`src/rtl/key_matrix_scan.sv`:
```
// 4x4 active-low key matrix scanner: one column driven low at a time, per-key
// debounce, single-slot press/release event queue with valid/ready handshake.
module key_matrix_scan #(
    parameter int SETTLE_CYCLES  = 4,
    parameter int DEBOUNCE_SCANS = 3
) (
    input  logic        CLK,
    input  logic        rst_n,
    output logic [3:0]  col_drv,
    input  logic [3:0]  row_sense,
    output logic [15:0] keys_state,
    output logic [3:0]  keys_n,
    output logic        key_valid,
    output logic [3:0]  key_code,
    output logic        key_press,
    input  logic        key_ready
);

    typedef enum logic [1:0] {COL0, COL1, COL2, COL3} col_t;

    localparam logic [7:0] SETTLE_LAST = 8'(SETTLE_CYCLES - 1);
    localparam logic [2:0] DEB_LAST    = 3'(DEBOUNCE_SCANS - 1);

    logic [3:0]  sync1_reg, sync2_reg;
    col_t        col_reg, col_next;
    logic [7:0]  settle_reg, settle_next;
    logic        sample;

    logic [2:0]  cnt_reg  [16];
    logic [2:0]  cnt_next [16];
    logic [15:0] active, take, state_next;

    logic [3:0]  row_key [4];
    logic [3:0]  row_raw, row_diff, row_elig;
    logic        commit_en;
    logic [1:0]  commit_row;

    always_ff @(posedge CLK or negedge rst_n) begin
        if (!rst_n) begin
            sync1_reg <= 4'hF;
            sync2_reg <= 4'hF;
        end else begin
            sync1_reg <= row_sense;
            sync2_reg <= sync1_reg;
        end
    end

    // Scan sequencer: the column index is the state, the settle counter times it.
    assign sample = (settle_reg == SETTLE_LAST);

    always_ff @(posedge CLK or negedge rst_n) begin
        if (!rst_n) begin
            col_reg    <= COL0;
            settle_reg <= '0;
        end else begin
            col_reg    <= col_next;
            settle_reg <= settle_next;
        end
    end

    always_comb begin
        col_next    = col_reg;
        settle_next = settle_reg + 8'd1;
        if (sample) begin
            settle_next = '0;
            col_next    = col_t'(col_reg + 2'd1);
        end
    end

    assign col_drv = ~(4'b0001 << col_reg);

    genvar gi;
    generate
        for (gi = 0; gi < 4; gi++) begin : g_row
            assign row_key[gi]  = {2'(gi), col_reg};
            assign row_raw[gi]  = ~sync2_reg[gi];
            assign row_diff[gi] = row_raw[gi] ^ keys_state[row_key[gi]];
            assign row_elig[gi] = sample && row_diff[gi] && (cnt_reg[row_key[gi]] >= DEB_LAST);
        end
    endgenerate

    // Lowest eligible row wins, and only when the event slot is empty.
    always_comb begin
        commit_en  = 1'b0;
        commit_row = '0;
        if (!key_valid) begin
            for (int r = 3; r >= 0; r--) begin
                if (row_elig[r]) begin
                    commit_en  = 1'b1;
                    commit_row = 2'(r);
                end
            end
        end
    end

    generate
        for (gi = 0; gi < 16; gi++) begin : g_key
            localparam int         R = gi / 4;
            localparam logic [1:0] C = 2'(gi % 4);

            assign active[gi] = sample && (col_reg == col_t'(C));
            assign take[gi]   = active[gi] && commit_en && (commit_row == 2'(R));

            // A losing eligible key parks at DEB_LAST so one more differing sample commits it.
            assign cnt_next[gi] = !active[gi]            ? cnt_reg[gi] :
                                  !row_diff[R]           ? 3'd0 :
                                  (cnt_reg[gi] < DEB_LAST) ? cnt_reg[gi] + 3'd1 :
                                  take[gi]               ? 3'd0 : DEB_LAST;

            always_ff @(posedge CLK or negedge rst_n) begin
                if (!rst_n) cnt_reg[gi] <= '0;
                else        cnt_reg[gi] <= cnt_next[gi];
            end
        end
    endgenerate

    assign state_next = keys_state ^ take;
    assign keys_n     = ~keys_state[3:0];

    always_ff @(posedge CLK or negedge rst_n) begin
        if (!rst_n) begin
            keys_state <= '0;
            key_valid  <= 1'b0;
            key_code   <= '0;
            key_press  <= 1'b0;
        end else begin
            keys_state <= state_next;
            if (!key_valid) begin
                if (commit_en) begin
                    key_valid <= 1'b1;
                    key_code  <= row_key[commit_row];
                    key_press <= row_raw[commit_row];
                end
            end else if (key_ready) begin
                key_valid <= 1'b0;
            end
        end
    end

endmodule
```
`config.mk`:
```
export PLATFORM = ihp-sg13g2
export DESIGN_NAME = key_matrix_scan
export DESIGN_NICKNAME = d
export VERILOG_FILES = /design/src/rtl/key_matrix_scan.sv
export SDC_FILE = /design/constraint.sdc
export NUM_CORES = 1
export LEC_CHECK = 0
export ABC_CLOCK_PERIOD_IN_PS = 1800
export BUFFER_PORTS_ARGS = -buffer_cell sg13g2_buf_4
export CAP_MARGIN = 15
export CORE_MARGIN = 24
export CORE_UTILIZATION = 35
export DETAILED_ROUTE_END_ITERATION = 10
export PLACE_DENSITY_LB_ADDON = 0.2
export SYNTH_ARGS = -nofsm -noshare
export SYNTH_HDL_FRONTEND = slang
export SYNTH_SLANG_ARGS = --single-unit
```
`constraint.sdc`:
```
create_clock -name CLK -period 1.8 [get_ports CLK]
set_input_delay 0.36 -clock CLK [delete_from_list [all_inputs] [get_ports CLK]]
set_output_delay 0.36 -clock CLK [all_outputs]
set_load 0.02 [all_outputs]
```
==> impl_metrics.tcl <==
set metrics [dict create \
    critPathMaxFanout 8 \
    ys_warn_count 1 \
    clockBufferDepth 2 \
    htreeDepth 4 \
    cp-start-kind "register" \
    crit_arrival_ns 1.77 \
    tritoncts "done" \
    vias 2345 \
    p_leak_nw 617.3 \
    cts_setup_buffers 0 \
    via_per_inst 6.390 \
    coreArea_um2 16290 \
    grtUsageTotal_pct 4.993 \
    antenna_cells 0 \
    drive_gt1_share_pct 16.35 \
    gr-total-overflow 0 \
    drt-initial-drc-count 105 \
    cpMostUsedCell "a21oi_1" \
    drc 0 \
    powerDensity_nw_per_um2 510.0 \
    grt_max_degree 17 \
    dr.pass1.iters 4 \
    fin_crit_sh_pct 86.99 \
    synth_top_area_cell "dfrbpq_1" \
    synth_commonest_cells "dfrbpq_1 (72), a21oi_1 (36), xnor2_1 (28)" \
    r2r_cells 7 \
    drtAntennaViolNets 0 \
    timing.rr.start "col_reg[1]" \
    synth_comb_area_leader "simple AND/OR/NAND/NOR gates" \
    critPathMaxStageDelay_ns 0.26 \
    worst_pin_slew_ns 0.2737 \
    num_rows 33 \
    cts_made_buffers 17 \
    crit_buf_inv 1 \
    synthCells 285 \
    port_buffers 36 \
    clk_latency_ns 0.33 \
    grt_pass1_vias 2596 \
    hold_viol 0 \
    slew_headroom_pct 89.08 \
    ys_seq_elements 72 \
    grt_pass1_wl_um 17560 \
    synthMuxAreaShare_pct 5.713 \
    place.gp.congestion 0.4824 \
    largest_register_ff_count 32 \
    setup_viol 0 \
    wl_per_cell_um 29.81 \
    clock-sinks 72 \
    cts-root-buf "buf_4" \
    syn_nets 292 \
    synth.top_cell.area_share_pct 59.07 \
    dieWidth_um 178.6 \
    slew_violations 0 \
    yosysMostFrequentCell "dfrbpq_1" \
    synth_flop_cell "dfrbpq_1" \
    antenna_found_initial 0 \
    cp_data_required_time_ns 2.00 \
    setup.worst_path.start "col_reg[1]" \
    synth_compound_area_share_pct 10.42 \
    clock.fmax_mhz 638.6 \
    final_nets 368 \
    yosys.area_share.simple_pct 13.16 \
    syn2layout_area_growth_pct 17.84 \
    ir_drop_mv 2.856 \
    critical_path.top_delay_family "simple AND/OR/NAND/NOR gates" \
    dp.cells 342 \
    finalSetupTns_ns 0 \
    drv_cap 0 \
    n_fill_cell 986 \
    synthXorXnorAreaFrac_pct 7.779 \
    start_util_pct 36.66 \
    whs_path_depth 2 \
    fp.dieH_um 178.6 \
    synthDistinctLibCells 29 \
    crit_chain "buf_4, mux4_1, xnor2_1, a21oi_1, and2_1, or2_1, a21oi_1" \
    wl_um 10940 \
    rsz0062_at_grt "no" \
    cpMaxStageDelayCell "dfrbpq_2" \
    dp_hpwl_um 8571 \
    drv_fanout 1 \
    status "finished, violations left" \
    synth.avg_cell_area_um2 20.95 \
    worstSetupPathType "reg -> reg" \
    clkTransAtPathRegs_ns 0.04 \
    min_from "row_sense[2]" \
    syn_area_um2 5971 \
    die_area_um2 31900 \
    period_needed_ns 1.566 \
    crit_cells 7 \
    seq_area_frac_synth_pct 59.07 \
    tap_cells 0 \
    violations "fanout limit" \
    stdcell_count 367 \
    hold_class "in -> reg" \
    synthTopCellsByArea "dfrbpq_1 (59%), xnor2_1 (6.8%), a21oi_1 (5.5%), mux4_1 (5.1%), a21o_1 (3.4%)" \
    critPathCaptureType "register" \
    ios 37 \
    fin_skew_ns 0.003791 \
]
==> cells in the final DEF (no fill, tap or decap), types with 3 or more instances in the layout <==
cell type  instances
dfrbpq_1          70
buf_4             38
buf_1             33
inv_1             21
buf_8             16
xor2_1             4
and3_1             5
and2_1             6
a21o_1            16
xnor2_1           28
and4_1             3
nor2_1            15
nor4_1            17
o21ai_1            3
or2_1              6
a21oi_1           36
nand3_1            5
nand2_1           20
mux4_1             8
==> report_power, final <==
group          internal, mW  switching, mW
Clock                 0.682          0.436
Combinational        0.0856         0.0938
Sequential             2.25         0.0407
Total                  3.02          0.571
==> cell type report <==
type                            instances  area (um2)  area share [%]
Timing Repair Buffer                   71       785.6           11.17
Clock inverter                          8       43.55          0.6189
Multi-Input combinational cell        186        2214           31.46
Inverter                               13       70.76           1.006
Clock buffer                           17       391.9           5.570
Sequential cell                        72        3531           50.18
==> routing by layer <==
| layer | vias up | global-route usage [%] | wire length, um |
|---|---|---|---|
| Metal2 | 1073 | 11.73 | 5742 |
| Metal3 | 40 | 8.526 | 5032 |
| Metal5 | - | 0 | 10 |
| Metal1 | 1228 | - | - |
| Metal4 | 4 | 0.05709 | 157 |
==> cells by family (layout without fill, tap and decap cells) <==
kind of cell	Yosys count	count (layout)
simple gates	84	84
compound gates	60	60
mux	10	10
flops	72	72
buf+inv	27	109
xor+xnor	32	32
==> repair_timing <==
item                       in CTS  in global routing
resized for setup               0                  2
setup endpoints to repair       0                  9
hold buffers                    0                  0
==> stage by stage <==
stage                     instance area (um2)  total power, mW  util, %  worst slack (ns)  hold slack (ns)
after floorplan                          5971            2.384        -            0.4490           0.1836
after global placement                   6597            2.495    40.51            0.1627           0.1858
after detailed placement                 6597            2.495    40.51            0.1333           0.1845
after CTS                                7033            3.617    43.18            0.1242           0.1313
after global routing                     7036            3.709    43.20           0.09479           0.1137
final                                    7036            3.589    43.20            0.2342           0.1467
==> final timing paths <==
| check | end | slack, ns |
|---|---|---|
| max | cnt_reg[31] | 0.23 |
| min reg2reg | sync2_reg[1] | 0.19 |
| max in group asynchronous | settle_reg[0] | 1.03 |
| min | sync1_reg[2] | 0.15 |
| min in group asynchronous | cnt_reg[19] | 0.35 |
| max reg2reg | cnt_reg[31] | 0.23 |
==> worst reg2reg max path, stage delays in order (launching register included) <==
cell	delay, ns
dfrbpq_2	0.26
buf_4	0.17
mux4_1	0.18
xnor2_1	0.19
a21oi_1	0.19
and2_1	0.18
or2_1	0.18
a21oi_1	0.09
Note: power is estimated with default switching activity, not from simulation.
